### src/rtl/ledcube_pkg.sv
// ---------------------------------------------------------------------------
// ledcube_pkg
// Shared constants and types for the LED panel feed path.
//   CMD_WRITE     : command byte that opens a write-pixels packet
//   CTRL_WR_RGB   : channel enables driven with every video-memory write
//   parserStateT  : states of the pixel packet parser
// ---------------------------------------------------------------------------
package ledcube_pkg;

    localparam logic [7:0] CMD_WRITE   = 8'h01;
    localparam logic [3:0] CTRL_WR_RGB = 4'b0111;

    typedef enum logic [2:0] {
        CMD  = 3'd0,
        ADH  = 3'd1,
        ADL  = 3'd2,
        R    = 3'd3,
        G    = 3'd4,
        B    = 3'd5,
        DROP = 3'd6
    } parserStateT;

endpackage

### src/rtl/pixel_loader.sv
// ---------------------------------------------------------------------------
// pixel_loader
// Parses a byte stream of pixel packets (command, big-endian start address,
// RGB triplets) and issues single-cycle writes on the panel driver's
// video-memory port.
// Ports:
//   ctrl_clk, ctrl_resetn : clock, synchronous active-low reset
//   in_valid/in_data/in_last/in_ready : byte stream in (never back-pressures)
//   ctrl_en/ctrl_wr/ctrl_addr/ctrl_wdat : registered write strobe out
//   pkt_done/pkt_err      : one-cycle packet completion / error pulses
// ---------------------------------------------------------------------------
module pixel_loader
    import ledcube_pkg::*;
#(
    parameter int CHAINED     = 3,
    parameter int INPUT_DEPTH = 6,
    parameter int MAX_ADDR    = CHAINED * 128 + 16
) (
    input  logic        ctrl_clk,
    input  logic        ctrl_resetn,
    input  logic        in_valid,
    input  logic [7:0]  in_data,
    input  logic        in_last,
    output logic        in_ready,
    output logic        ctrl_en,
    output logic [3:0]  ctrl_wr,
    output logic [15:0] ctrl_addr,
    output logic [23:0] ctrl_wdat,
    output logic        pkt_done,
    output logic        pkt_err
);

    parserStateT            r_state;
    logic [15:0]            r_addr;
    logic [INPUT_DEPTH-1:0] r_red;
    logic [INPUT_DEPTH-1:0] r_green;
    logic                   r_inReady;
    logic                   r_ctrlEn;
    logic [3:0]             r_ctrlWr;
    logic [15:0]            r_ctrlAddr;
    logic [23:0]            r_ctrlWdat;
    logic                   r_pktDone;
    logic                   r_pktErr;

    logic                   w_accept;
    logic                   w_inRange;
    logic [23:0]            w_wdat;

    assign w_accept  = in_valid && r_inReady;
    assign w_inRange = ({16'd0, r_addr} <= 32'(MAX_ADDR));

    // Pixel word for the write issued on the B byte: red/green come from the
    // latched channels, blue straight from the incoming byte. Taking the top
    // INPUT_DEPTH bits of each byte is the same as shifting right by
    // 8-INPUT_DEPTH; unused upper bits of each byte lane stay zero.
    always_comb begin
        w_wdat                      = '0;
        w_wdat[16 +: INPUT_DEPTH]   = r_red;
        w_wdat[8  +: INPUT_DEPTH]   = r_green;
        w_wdat[0  +: INPUT_DEPTH]   = in_data[7 -: INPUT_DEPTH];
    end

    // Parser FSM and output register stage. Strobes and packet pulses default
    // low every cycle so they last exactly one cycle; address and data hold
    // their last written value between strobes.
    always_ff @(posedge ctrl_clk) begin
        if (!ctrl_resetn) begin
            r_state    <= CMD;
            r_addr     <= '0;
            r_red      <= '0;
            r_green    <= '0;
            r_inReady  <= 1'b0;
            r_ctrlEn   <= 1'b0;
            r_ctrlWr   <= '0;
            r_ctrlAddr <= '0;
            r_ctrlWdat <= '0;
            r_pktDone  <= 1'b0;
            r_pktErr   <= 1'b0;
        end else begin
            r_inReady <= 1'b1;
            r_ctrlEn  <= 1'b0;
            r_ctrlWr  <= '0;
            r_pktDone <= 1'b0;
            r_pktErr  <= 1'b0;

            if (w_accept) begin
                case (r_state)
                    CMD: begin
                        if (in_data == CMD_WRITE && !in_last) begin
                            r_state <= ADH;
                        end else if (in_last) begin
                            r_pktErr <= 1'b1;
                        end else begin
                            r_state <= DROP;
                        end
                    end
                    ADH: begin
                        r_addr[15:8] <= in_data;
                        if (in_last) begin
                            r_state  <= CMD;
                            r_pktErr <= 1'b1;
                        end else begin
                            r_state <= ADL;
                        end
                    end
                    ADL: begin
                        r_addr[7:0] <= in_data;
                        if (in_last) begin
                            r_state  <= CMD;
                            r_pktErr <= 1'b1;
                        end else begin
                            r_state <= R;
                        end
                    end
                    R: begin
                        r_red <= in_data[7 -: INPUT_DEPTH];
                        if (in_last) begin
                            r_state  <= CMD;
                            r_pktErr <= 1'b1;
                        end else begin
                            r_state <= G;
                        end
                    end
                    G: begin
                        r_green <= in_data[7 -: INPUT_DEPTH];
                        if (in_last) begin
                            r_state  <= CMD;
                            r_pktErr <= 1'b1;
                        end else begin
                            r_state <= B;
                        end
                    end
                    B: begin
                        // Out-of-range pixels are swallowed silently, but the
                        // address still advances so later pixels line up.
                        if (w_inRange) begin
                            r_ctrlEn   <= 1'b1;
                            r_ctrlWr   <= CTRL_WR_RGB;
                            r_ctrlAddr <= r_addr;
                            r_ctrlWdat <= w_wdat;
                        end
                        r_addr <= r_addr + 16'd1;
                        if (in_last) begin
                            r_state   <= CMD;
                            r_pktDone <= 1'b1;
                        end else begin
                            r_state <= R;
                        end
                    end
                    DROP: begin
                        // A bad command is reported once, when its packet ends.
                        if (in_last) begin
                            r_state  <= CMD;
                            r_pktErr <= 1'b1;
                        end
                    end
                    default: begin
                        r_state <= CMD;
                    end
                endcase
            end
        end
    end

    assign in_ready  = r_inReady;
    assign ctrl_en   = r_ctrlEn;
    assign ctrl_wr   = r_ctrlWr;
    assign ctrl_addr = r_ctrlAddr;
    assign ctrl_wdat = r_ctrlWdat;
    assign pkt_done  = r_pktDone;
    assign pkt_err   = r_pktErr;

endmodule

### config.mk
export PLATFORM = asap7
export DESIGN_NAME = pixel_loader
export DESIGN_NICKNAME = d
export VERILOG_FILES = /design/src/rtl/ledcube_pkg.sv /design/src/rtl/pixel_loader.sv
export SDC_FILE = /design/constraint.sdc
export NUM_CORES = 1
export LEC_CHECK = 0
export ABC_AREA = 1
export BUFFER_PORTS_ARGS = -buffer_cell BUFx4_ASAP7_75t_R
export CELL_PAD_IN_SITES_DETAIL_PLACEMENT = 1
export CELL_PAD_IN_SITES_GLOBAL_PLACEMENT = 2
export CORE_UTILIZATION = 30
export CORNER = BC
export CTS_CLUSTER_SIZE = 25
export DETAILED_ROUTE_END_ITERATION = 6
export PLACE_DENSITY = 0.76
export SYNTH_ARGS = -nofsm -noshare
export SYNTH_HDL_FRONTEND = slang
export SYNTH_SLANG_ARGS = --single-unit
### constraint.sdc
# times in ps, capacitances in fF
create_clock -name ctrl_clk -period 170 [get_ports ctrl_clk]
set_input_delay 8.5 -clock ctrl_clk [delete_from_list [all_inputs] [get_ports ctrl_clk]]
set_output_delay 8.5 -clock ctrl_clk [all_outputs]
set_load 5 [all_outputs]
* Word-level counts from Yosys, hierarchy flattened
Cells that the tools add are included.
Storage, ports and cells: register bits 73, bits in latches 0, RAM bits 0, bits in read-only memories 0, input bits 12, output and inout port bits 48, memories kept 0
Cells by class: $add $sub $neg 1, $mul 0, div/mod/pow operators 0, $lt $le $gt $ge 1, equal/unequal tests 9, shift operators 0, mux-type cells 16, bitwise gates (word level) 0, reduce and logical (&&, ||, !) cells 16
Operator list (count):
- 8-bit one-hot mux with 2 select lines | 2
- 3-bit 2-to-1 mux | 6
- 3-bit one-hot mux with 6 select lines | 1
- 16-bit by 1-bit adder with 16-bit output, second input constant | 1
- 16-bit by 9-bit <= comparator with 1-bit output, second input constant | 1
- 2-bit AND reduction | 5
- 3-bit == test, second input constant | 3
- 3-bit AND reduction | 3
- 8-bit by 1-bit == test with 1-bit output, second input constant | 1
- 3-bit by 2-bit == test with 1-bit output, second input constant | 2
- 5-bit OR reduction | 1
- 1-bit 2-to-1 mux | 4
- 2-bit 2-to-1 mux | 2
- 2-bit nonzero test | 2
- 3-bit by 1-bit == test with 1-bit output, second input constant | 1
- 3-bit logical NOT | 1
- 3-bit inequality test, second input constant | 1
- 1-bit logical AND | 2
- 2-bit inequality test, second input constant | 1
- 1-bit one-hot mux with 2 select lines | 1
- 2-bit OR reduction | 1
- 1-bit logical NOT | 1

* Logic depth before layout (Yosys ltp)
Gate-level depths: netlist of run 1.
depth after elaboration 4, depth in mapped cells 10

* Worst setup path after synthesis of run 1
No wires, ideal clock.
path kind register -> register, start point reg r_state[2], end point reg r_ctrlWdat[0] (netlist: ctrl_wdat[0]), data arrival time 175.5 ps, path slack -20.8 ps, stages on the path, launching flop included 10, cell sequence DFFHQNx1 -> NOR2x2 -> NAND2x2 -> NOR2x2 -> INVx2 -> NOR2x2 -> NAND2x2 -> BUFx6f -> NOR2x1 -> NOR2x2
On the way: longest elaborated chain between the ends 2
RTL lines:
- from (decl) | line pixel_loader.sv:33 | parserStateT r_state;
- from (signal assigned) | line pixel_loader.sv:68 | r_state <= CMD;
- from (signal assigned) | line pixel_loader.sv:90 | r_state <= ADH;
- from (signal assigned) | line pixel_loader.sv:94 | r_state <= DROP;
- 3-bit == test | line pixel_loader.sv:87 | case (r_state)
- 3-bit AND reduction (no source line)
- to (signal assigned) | line pixel_loader.sv:140 | r_ctrlWdat <= w_wdat;
- to (decl) | line pixel_loader.sv:41 | logic [23:0] r_ctrlWdat;
Every way passes these cells. A chain may end at the register's enable or synchronous reset.

* Worst setup path in the final report of run 1
start point reg r_state[2], end point reg r_addr[6]
On the way: longest elaborated chain between the ends 3, elaborated cells on any way between the ends 5
RTL lines:
- 3-bit == test / 3-bit by 2-bit == test with 1-bit output (equally long branches) | line pixel_loader.sv:87
- 2-bit nonzero test (no source line)
- 2-bit AND reduction (no source line)
- to (signal assigned) | line pixel_loader.sv:107 | r_addr[7:0] <= in_data;
- to (signal assigned) | line pixel_loader.sv:142 | r_addr <= r_addr + 16'd1;
- to (decl) | line pixel_loader.sv:34 | logic [15:0] r_addr;
Several ways; a longest one is shown, not always the timed one.

==> flow_summary.json, run 1 <==
{
  "ir_drop_mv": 5.72,
  "n_antenna_cell": 0,
  "cp.arrival_ps": 219,
  "dpl.cell_count": 647,
  "fmax_mhz": 5590,
  "seq_area_frac_synth_pct": 36.1,
  "die_w_um": 15.6,
  "htreeDepth": 3,
  "core_area_um2": 183,
  "clkTransAtPathRegs_ps": 19,
  "status": "finished, violations left",
  "end_kind": "flop",
  "numCtsBuffers": 9,
  "rr_startpoint": "r_state[2]$_SDFFE_PN0P_",
  "routed-wl-m4_um": 67,
  "top_usage_layer": "M2",
  "area_growth_pct": 35.8,
  "synth_warnings": 1,
  "ff2ff_path_depth": 9,
  "p_per_area_nw_per_um2": 17800,
  "syn_area_um2": 55.7,
  "fin_total_pwr_mw": 1.34,
  "initialDrtViolationCount": 46,
  "cts-root-buf": "BUFx4",
  "detail_route.wl_per_cell_um": 1.74,
  "grt.total_usage_pct": 6.48,
  "instances_no_fill": 709,
  "rsz0062_at_grt": "yes",
  "cts.sinks": 69,
  "detail_route.first_pass.iterations": 3,
  "wl_m2_um": 508,
  "layout-drive-gt1-share_pct": 49.9,
  "r2r_end": "r_addr[6]$_SDFFE_PN0P_",
  "sw_frac_of_total_pct": 25.9,
  "ioPinCount": 60,
  "drtAntennaViolNets": 0,
  "startpoint_type": "flop",
  "holdPathStages": 4,
  "dr_wl_m3_um": 625,
  "ys.flop_type": "DFFHQNx1",
  "cp-startpoint": "r_state[2]$_SDFFE_PN0P_",
  "drv_cap": 0,
  "grt_use_m4_pct": 2.17,
  "overflow": 0,
  "min_period_over_period_pct": 105,
  "post-route-min-period_ps": 179,
  "hpwl_um": 925,
  "die_h_um": 15.6,
  "synth_top_area_share_pct": 36.1,
  "critPathMaxFanout": 5,
  "synthCells": 453,
  "dp_slack_ps": -15.7,
  "cellLeakagePower_nw": 55.9,
  "routabilityCongestion": 0.552,
  "cp.required_ps": 210,
  "min_from": "in_last",
  "power_frac_comb_pct": 12.0,
  "cts_tree": "built",
  "avgViaCountPerCell": 5.74,
  "clkPwrFrac_pct": 41.6,
  "rrSetupSlack_ps": -9,
  "nNetsFinal": 616,
  "ys_seq_elements": 69,
  "yosysTopAreaCell": "DFFHQNx1",
  "worstSetupPathType": "flop to flop",
  "vias": 4071,
  "syn_avg_cell_area_um2": 0.123,
  "drcViolationCount": 0,
  "die-area_um2": 244,
  "slew_headroom_pct": 81.3,
  "row_count": 50,
  "fin_skew_ps": 3.28,
  "grt_use_m3_pct": 13.4,
  "worstHoldPathType": "input pin to flop",
  "grt_pass1_wl_um": 2020,
  "ys_async_sr_fraction_pct": 0,
  "hold_viol_final": 0,
  "drt_wl_total_um": 1230,
  "portBuffers": 52,
  "synthDistinctLibCells": 26,
  "seqPwrFrac_pct": 46.4,
  "m2_usage_pct": 14.1,
  "grt_max_degree": 19,
  "whs_endpoint": "pkt_done$_SDFF_PN0_",
  "synthTopCellsByCount": "INVx1, DFFHQNx1, OAI21x1, NAND2x1, NOR2x1",
  "cell_internal_pwr_uw": 995,
  "yosys-top-cells-area": "DFFHQNx1, OAI21x1, INVx1, NOR2x2, NAND2x1",
  "start_util_pct": 30.5,
  "grt_pass1_vias": 4212,
  "yosysMostFrequentCell": "INVx1",
  "insertion_delay_ps": 49,
  "switching_power_uw": 349,
  "clockBufferDepth": 2,
  "drv_slew": 0,
  "setup_viol": 42,
  "setup_ws_ps": -8.93,
  "tightest_slew_ps": 59.9,
  "violations": "setup timing"
}
-- state kept, by name (all words and copies together) (netlist names) --
| name | count |
|---|---|
| r_red | 6 |
| ctrl_addr | 16 |
| ctrl_wdat | 18 |
| pkt_err | 1 |
| r_addr | 16 |
| r_green | 6 |
| ctrl_wr | 1 |
| in_ready | 1 |
| pkt_done | 1 |
| r_state | 3 |
-- cell families (layout without fill, tap and decap cells) --
family                    count (synthesis)  after routing  synth area share [%]
and+or+nand+nor                         149            149                  28.6
AOI/OAI and AO/OA                       119            119                  23.1
buffers and inverters                   112            262                  11.3
DFF                                      69             69                  36.1
xor gates and xnor gates                  3              3                 0.863
other                                     1              7                0.0785
-- metal layers --
layer  up-vias  share of wire, %
M1        1699                 -
M2        2213                41
M3         120                51
M4          39               5.4
M5           0               2.7
M6           0                 0
M7           -                 0
-- how the worst max path moves through the flow --
stage | endpoint | slack [ps] | cells past startpoint
after CTS | ctrl_addr[3]$_SDFFE_PN0P_ | -6 | 9
after global routing | ctrl_addr[3]$_SDFFE_PN0P_ | -14 | 9
after global placement | ctrl_addr[13]$_SDFFE_PN0P_ | -10 | 8
final | r_addr[6]$_SDFFE_PN0P_ | -9 | 9
after detailed placement | r_addr[11]$_SDFFE_PN0P_ | -16 | 8
after floorplan | ctrl_wdat[0]$_SDFFE_PN0P_ | -16 | 10
-- cell usage in the layout, fill, tap and decap left out, drive strengths merged, types with 6 or more instances in the layout --
| master | n |
|---|---|
| TIELO | 7 |
| NAND2 | 38 |
| INV | 88 |
| OAI21 | 37 |
| AOI21 | 25 |
| AND3 | 17 |
| NOR2 | 59 |
| OA21 | 24 |
| AO21 | 25 |
| AND2 | 28 |
| BUF | 174 |
| OA211 | 6 |
| DFFHQN | 69 |
-- per-stage QoR --
stage                     utilization, %  hold WS [ps]  instance area [um2]  setup TNS (ps)
after detailed placement            37.2          31.2                 68.0            -392
after global placement              37.2          31.4                 68.0            -231
after floorplan                        -        -0.698                 56.2            -503
after global routing                41.3          2.25                 75.7            -479
final                               41.3          4.93                 75.7            -172
after CTS                           40.3        0.0807                 73.8            -170
-- critical path, cell delays in order (launching register included) --
cell	delay, ps
DFFHQNx2	47
NOR2x2	13
NAND2x2	12
BUFx3	18
INVx3	6
OAI21x1	17
BUFx3	22
BUFx3	14
OAI22x1	9
AOI21x1	9
-- power groups by stage --
stage,Combinational [mW],Sequential (mW),Clock [mW]
detailed placement,0.136,0.647,0
global placement,0.134,0.647,0
finish,0.161,0.624,0.559
global route,0.168,0.623,0.585
CTS,0.153,0.624,0.566
floorplan,0.0914,0.649,0
-- timing repair --
action / 4_1_cts / 5_1_grt
cloned: 4 / 1
pin swaps: 14 / 31
setup buffers: 7 / 9
hold endpoints to repair: 38 / 6
hold buffers: 21 / 4
resized for setup: 31 / 14
setup endpoints to repair: 53 / 58
-- layout make-up --
cell class,instances,area (um2)
fillers,1139,107
multi-input cells,271,30.5
tie cells,7,0.306
well taps,100,2.92
clock buffers,12,1.82
inverters,84,3.89
flip-flops and latches,69,20.2
clock inverters,4,0.408
repair buffers,162,15.7
No activity file was read; power rests on OpenSTA's default activity.
==> run 2: changes to the inputs <==
CORE_UTILIZATION = 34   (was 30)
PLACE_DENSITY = 0.84   (was 0.76)
==> flow_summary.json, run 2 (synthesized netlist as in run 1, its figures left out) <==
{
  "end_kind": "flop",
  "hpwl_um": 896,
  "nNetsFinal": 593,
  "grt_use_m3_pct": 14.2,
  "clockBufferDepth": 2,
  "layout-drive-gt1-share_pct": 45.1,
  "grt.total_usage_pct": 6.97,
  "sw_frac_of_total_pct": 26.0,
  "timing.hold.ws_ps": 2.94,
  "portBuffers": 52,
  "setup_ws_ps": -3.16,
  "die-area_um2": 219,
  "htreeDepth": 3,
  "violations": "setup timing",
  "ioPinCount": 60,
  "hold_viol_final": 0,
  "switching_power_uw": 325,
  "grt_use_m4_pct": 1.66,
  "vias": 3929,
  "cellLeakagePower_nw": 50.8,
  "post-route-min-period_ps": 173,
  "startpoint_type": "flop",
  "drcViolationCount": 0,
  "cts_tree": "built",
  "drtAntennaViolNets": 0,
  "cts-root-buf": "BUFx4",
  "die_h_um": 14.8,
  "drv_slew": 0,
  "worstHoldPathType": "input pin to flop",
  "grt_pass1_vias": 3975,
  "initialDrtViolationCount": 44,
  "numCtsBuffers": 9,
  "clkPwrFrac_pct": 38.7,
  "power_frac_comb_pct": 11.4,
  "ir_drop_mv": 6.39,
  "routabilityCongestion": 0.527,
  "cell_internal_pwr_uw": 928,
  "start_util_pct": 34.5,
  "grt_pass1_wl_um": 1910,
  "cts.sinks": 69,
  "detail_route.wl_per_cell_um": 1.74,
  "overflow": 0,
  "status": "finished, violations left",
  "critPathMaxFanout": 16,
  "cp.required_ps": 210,
  "area_growth_pct": 28.5,
  "core_area_um2": 162,
  "n_antenna_cell": 0,
  "tightest_slew_ps": 50.1,
  "min_period_over_period_pct": 102,
  "seqPwrFrac_pct": 49.9,
  "avgViaCountPerCell": 5.78,
  "setup_viol": 23,
  "insertion_delay_ps": 47,
  "drt_wl_total_um": 1180,
  "slew_headroom_pct": 84.3,
  "m2_usage_pct": 15.1,
  "fin_skew_ps": 2.64,
  "dp_slack_ps": -5.87,
  "fmax_mhz": 5770,
  "top_usage_layer": "M2",
  "largest_reg_flops": 18,
  "rsz0062_at_grt": "yes",
  "final_common_cell": "INVx1",
  "grt_max_degree": 26,
  "worstSetupPathType": "flop to flop",
  "row_count": 47,
  "p_per_area_nw_per_um2": 17500,
  "clkTransAtPathRegs_ps": 18,
  "detail_route.first_pass.iterations": 3,
  "drv_cap": 0,
  "layout_common_cells": "INVx1, DFFHQNx1, BUFx4",
  "die_w_um": 14.8,
  "cp.arrival_ps": 213
}
==> run 2: cell types whose count changed in the layout (fill, tap and decap cells not counted), moves of 3 or more <==
| cell | before | now |
|---|---|---|
| NOR2x1 | 29 | 34 |
| NAND2x1 | 28 | 33 |
| NAND2x2 | 10 | 5 |
| AND3x4 | 10 | 7 |
| BUFx6f | 19 | 12 |
| AND3x1 | 7 | 10 |
| NOR2x2 | 30 | 25 |
| BUFx3 | 64 | 48 |
| INVx5 | 4 | 1 |
==> run 2: critical path, cell delays in order (launching register included) <==
cell	delay, ps
DFFHQNx1	47
NOR2x2	15
NAND2x2	12
NOR2x2	10
INVx2	7
NOR2x2	10
NAND2x2	16
BUFx6f	21
AND3x4	22
==> run 2: timing repair <==
item                                    CTS  global route
endpoints found under the setup margin   26            60
setup buffers                             4             2
pin swaps                                 9            13
resized for setup                         1             9
endpoints found under the hold margin    39             5
cloned                                    0             1
hold buffers                             21             5
==> run 2: layer usage <==
layer  routed length, um  vias up
M5                    47        0
M1                     -     1653
M3                   589      117
M6                     0        0
M2                   494     2116
M4                    51       43
M7                     0        -
==> run 2: metrics by stage <==
step                cells  TNS, ps  util (%)  cell area (um2)  total power [mW]
floorplan             459     -503         -             56.2             0.740
global placement      631    -22.1      41.4             67.0             0.773
detailed placement    631     -126      41.4             67.0             0.775
CTS                   672    -18.0      43.8             70.8              1.26
global route          680     -306      44.3             71.6              1.29
finish                680    -37.6      44.3             71.6              1.25
==> run 2: cell type report <==
cell class,instances,area (um2)
tie cells,7,0.306
well taps,94,2.74
repair buffers,139,13.2
clock buffers,12,1.59
clock inverters,4,0.321
multi-input cells,271,29.5
fillers,1076,90.1
inverters,84,3.79
flip-flops and latches,69,20.1
==> run 2: path summary, 6_finish.rpt <==
kind,startpoint,to,slack [ps],cells past startpoint
worst min register to register,ctrl_addr[7]$_SDFFE_PN0P_,ctrl_addr[7]$_SDFFE_PN0P_,37,1
worst min-delay path,in_data[4],r_red[2]$_SDFFE_PN0P_,3,3
worst max-delay path,r_state[0]$_SDFFE_PN0P_,ctrl_addr[12]$_SDFFE_PN0P_,-3,8
worst max register to register,r_state[0]$_SDFFE_PN0P_,ctrl_addr[12]$_SDFFE_PN0P_,-3,8
==> run 2: power groups by stage <==
stage               Combinational (mW)  Sequential [mW]  Clock, mW
floorplan                       0.0914            0.649          0
global placement                 0.125            0.648          0
detailed placement               0.126            0.648          0
CTS                              0.140            0.625      0.493
global route                     0.149            0.624      0.515
finish                           0.143            0.625      0.486
==> run 3: changes to the inputs <==
CORE_MARGIN = 0.5   (was unset)
==> flow_summary.json, run 3 (synthesized netlist as in run 1, its figures left out) <==
{
  "p_per_area_nw_per_um2": 18500,
  "cellLeakagePower_nw": 52.6,
  "path_delay_family": "simple AND/OR/NAND/NOR gates",
  "cp.arrival_ps": 217,
  "setup_viol": 37,
  "fmax_mhz": 5620,
  "cp-startpoint": "r_state[0]$_SDFFE_PN0P_",
  "ir_drop_mv": 5.35,
  "n_antenna_cell": 0,
  "rrSetupSlack_ps": -8,
  "drtAntennaViolNets": 0,
  "cp_cell_sequence": "NOR2x2, NAND2x2, NOR2x2, INVx2, NOR2x2, NAND2x2, BUFx6f, OAI21x1, NOR2x2",
  "final_util_pct": 45.1,
  "post-route-min-period_ps": 178,
  "hold_viol_final": 0,
  "routabilityCongestion": 0.525,
  "layout_common_cells": "INVx1, DFFHQNx1, BUFx4",
  "die-area_um2": 190,
  "end_kind": "flop",
  "crit_path_end": "ctrl_addr[5]$_SDFFE_PN0P_",
  "timing.hold.ws_ps": 2.28,
  "grt_max_degree": 46,
  "hpwl_um": 865,
  "cts.sinks": 69,
  "vias": 3913,
  "nNetsFinal": 597,
  "rr_startpoint": "r_state[0]$_SDFFE_PN0P_",
  "worstHoldPathType": "input pin to flop",
  "cp_num_cells": 9,
  "max_stage_delay_ps": 46,
  "clockBufferDepth": 2,
  "cpMostUsedCell": "NOR2x2",
  "grt.total_usage_pct": 7.83,
  "die_w_um": 13.8,
  "min_period_over_period_pct": 105,
  "clkTransAtPathRegs_ps": 19,
  "drcViolationCount": 0,
  "r2r_end": "ctrl_addr[5]$_SDFFE_PN0P_",
  "drt_wl_total_um": 1150,
  "min_from": "in_data[4]",
  "numCtsBuffers": 9,
  "final_common_cell": "INVx1",
  "row_count": 47,
  "wl_m2_um": 467,
  "detail_route.first_pass.iterations": 2,
  "cts_tree": "built",
  "htreeDepth": 3,
  "fin_skew_ps": 3.80,
  "drv_slew": 0,
  "setup_ws_ps": -7.94,
  "portBuffers": 52,
  "violations": "setup timing",
  "status": "finished, violations left",
  "dr_wl_m3_um": 599,
  "start_util_pct": 34.5,
  "cts-root-buf": "BUFx4",
  "worstSetupPathType": "flop to flop",
  "fillers": 1077,
  "slew_headroom_pct": 63.6,
  "initialDrtViolationCount": 37,
  "largest_reg_flops": 18,
  "drv_cap": 0,
  "detail_route.wl_per_cell_um": 1.68,
  "routed-wl-m4_um": 57,
  "path_buf_inv": 2,
  "overflow": 0,
  "core_area_um2": 162,
  "startpoint_type": "flop",
  "layout-drive-gt1-share_pct": 46.5,
  "cp.required_ps": 209,
  "crit_path_top_delay_cell": "DFFHQNx1",
  "grt_pass1_wl_um": 1920,
  "die_h_um": 13.8,
  "area_growth_pct": 31.0,
  "ioPinCount": 60,
  "rsz0062_at_grt": "yes",
  "tightest_slew_ps": 116,
  "critPathMaxFanout": 13,
  "insertion_delay_ps": 48,
  "ff2ff_path_depth": 9,
  "grt_pass1_vias": 4106,
  "avgViaCountPerCell": 5.73
}
run 3: worst register-to-register path: stages, from the launching register on:
cell      delay, ps
DFFHQNx1         46
NOR2x2           14
NAND2x2          15
NOR2x2           11
INVx2             8
NOR2x2           10
NAND2x2          17
BUFx6f           23
OAI21x1          16
NOR2x2            9
run 3: cell type report:
cell class	count	area (um2)	share of cell area [%]
tie cells	7	0.306	0.419
clock inverters	3	0.248	0.340
flip-flops and latches	69	20.1	27.6
well taps	94	2.74	3.76
multi-input cells	271	30.0	41.1
inverters	84	3.91	5.35
repair buffers	143	13.6	18.7
clock buffers	12	2.03	2.78
run 3: metal layers:
metal | global-route usage (%) | part of all wire [%]
M4 | 2.73 | 5.0
M3 | 16.4 | 52
M6 | 0 | 0
M2 | 17.0 | 41
M5 | 1.81 | 2.2
M7 | 0 | 0
run 3: repair_timing:
item | 4_1_cts | 5_1_grt
setup endpoints to repair | 51 | 61
hold endpoints to repair | 32 | 3
gates cloned | 1 | 1
setup buffers | 1 | 4
pin swaps | 5 | 15
hold buffers | 20 | 3
gates resized for setup | 11 | 17
run 3: worst min-delay path by stage:
stage | to | depth (start not counted) | slack (ps)
6_report | r_red[2]$_SDFFE_PN0P_ | 3 | 2
5_1_grt | r_red[0]$_SDFFE_PN0P_ | 3 | 0.2
4_1_cts | r_red[5]$_SDFFE_PN0P_ | 3 | 0.2
3_5_place_dp | pkt_done$_SDFF_PN0_ | 2 | 31
3_3_place_gp | pkt_done$_SDFF_PN0_ | 2 | 31
2_1_floorplan | in_ready$_DFF_P_ | 0 | -0.7
run 3: per-stage QoR:
stage	setup slack (ps)	setup TNS (ps)	total power, mW	cell area [um2]	std cells
detailed placement	-14.9	-405	0.780	67.4	638
CTS	-7.22	-179	1.35	71.8	675
floorplan	-15.6	-503	0.740	56.2	459
global placement	-11.3	-271	0.778	67.4	638
global route	-14.7	-456	1.38	73.0	683
finish	-7.94	-192	1.35	73.0	683
run 3: where the power goes:
part           internal [mW]  total, mW  switching [mW]  leakage [nW]
sequential             0.619      0.624         0.00485          11.4
clock                  0.332      0.574           0.242          2.01
combinational         0.0663      0.149          0.0829          39.1
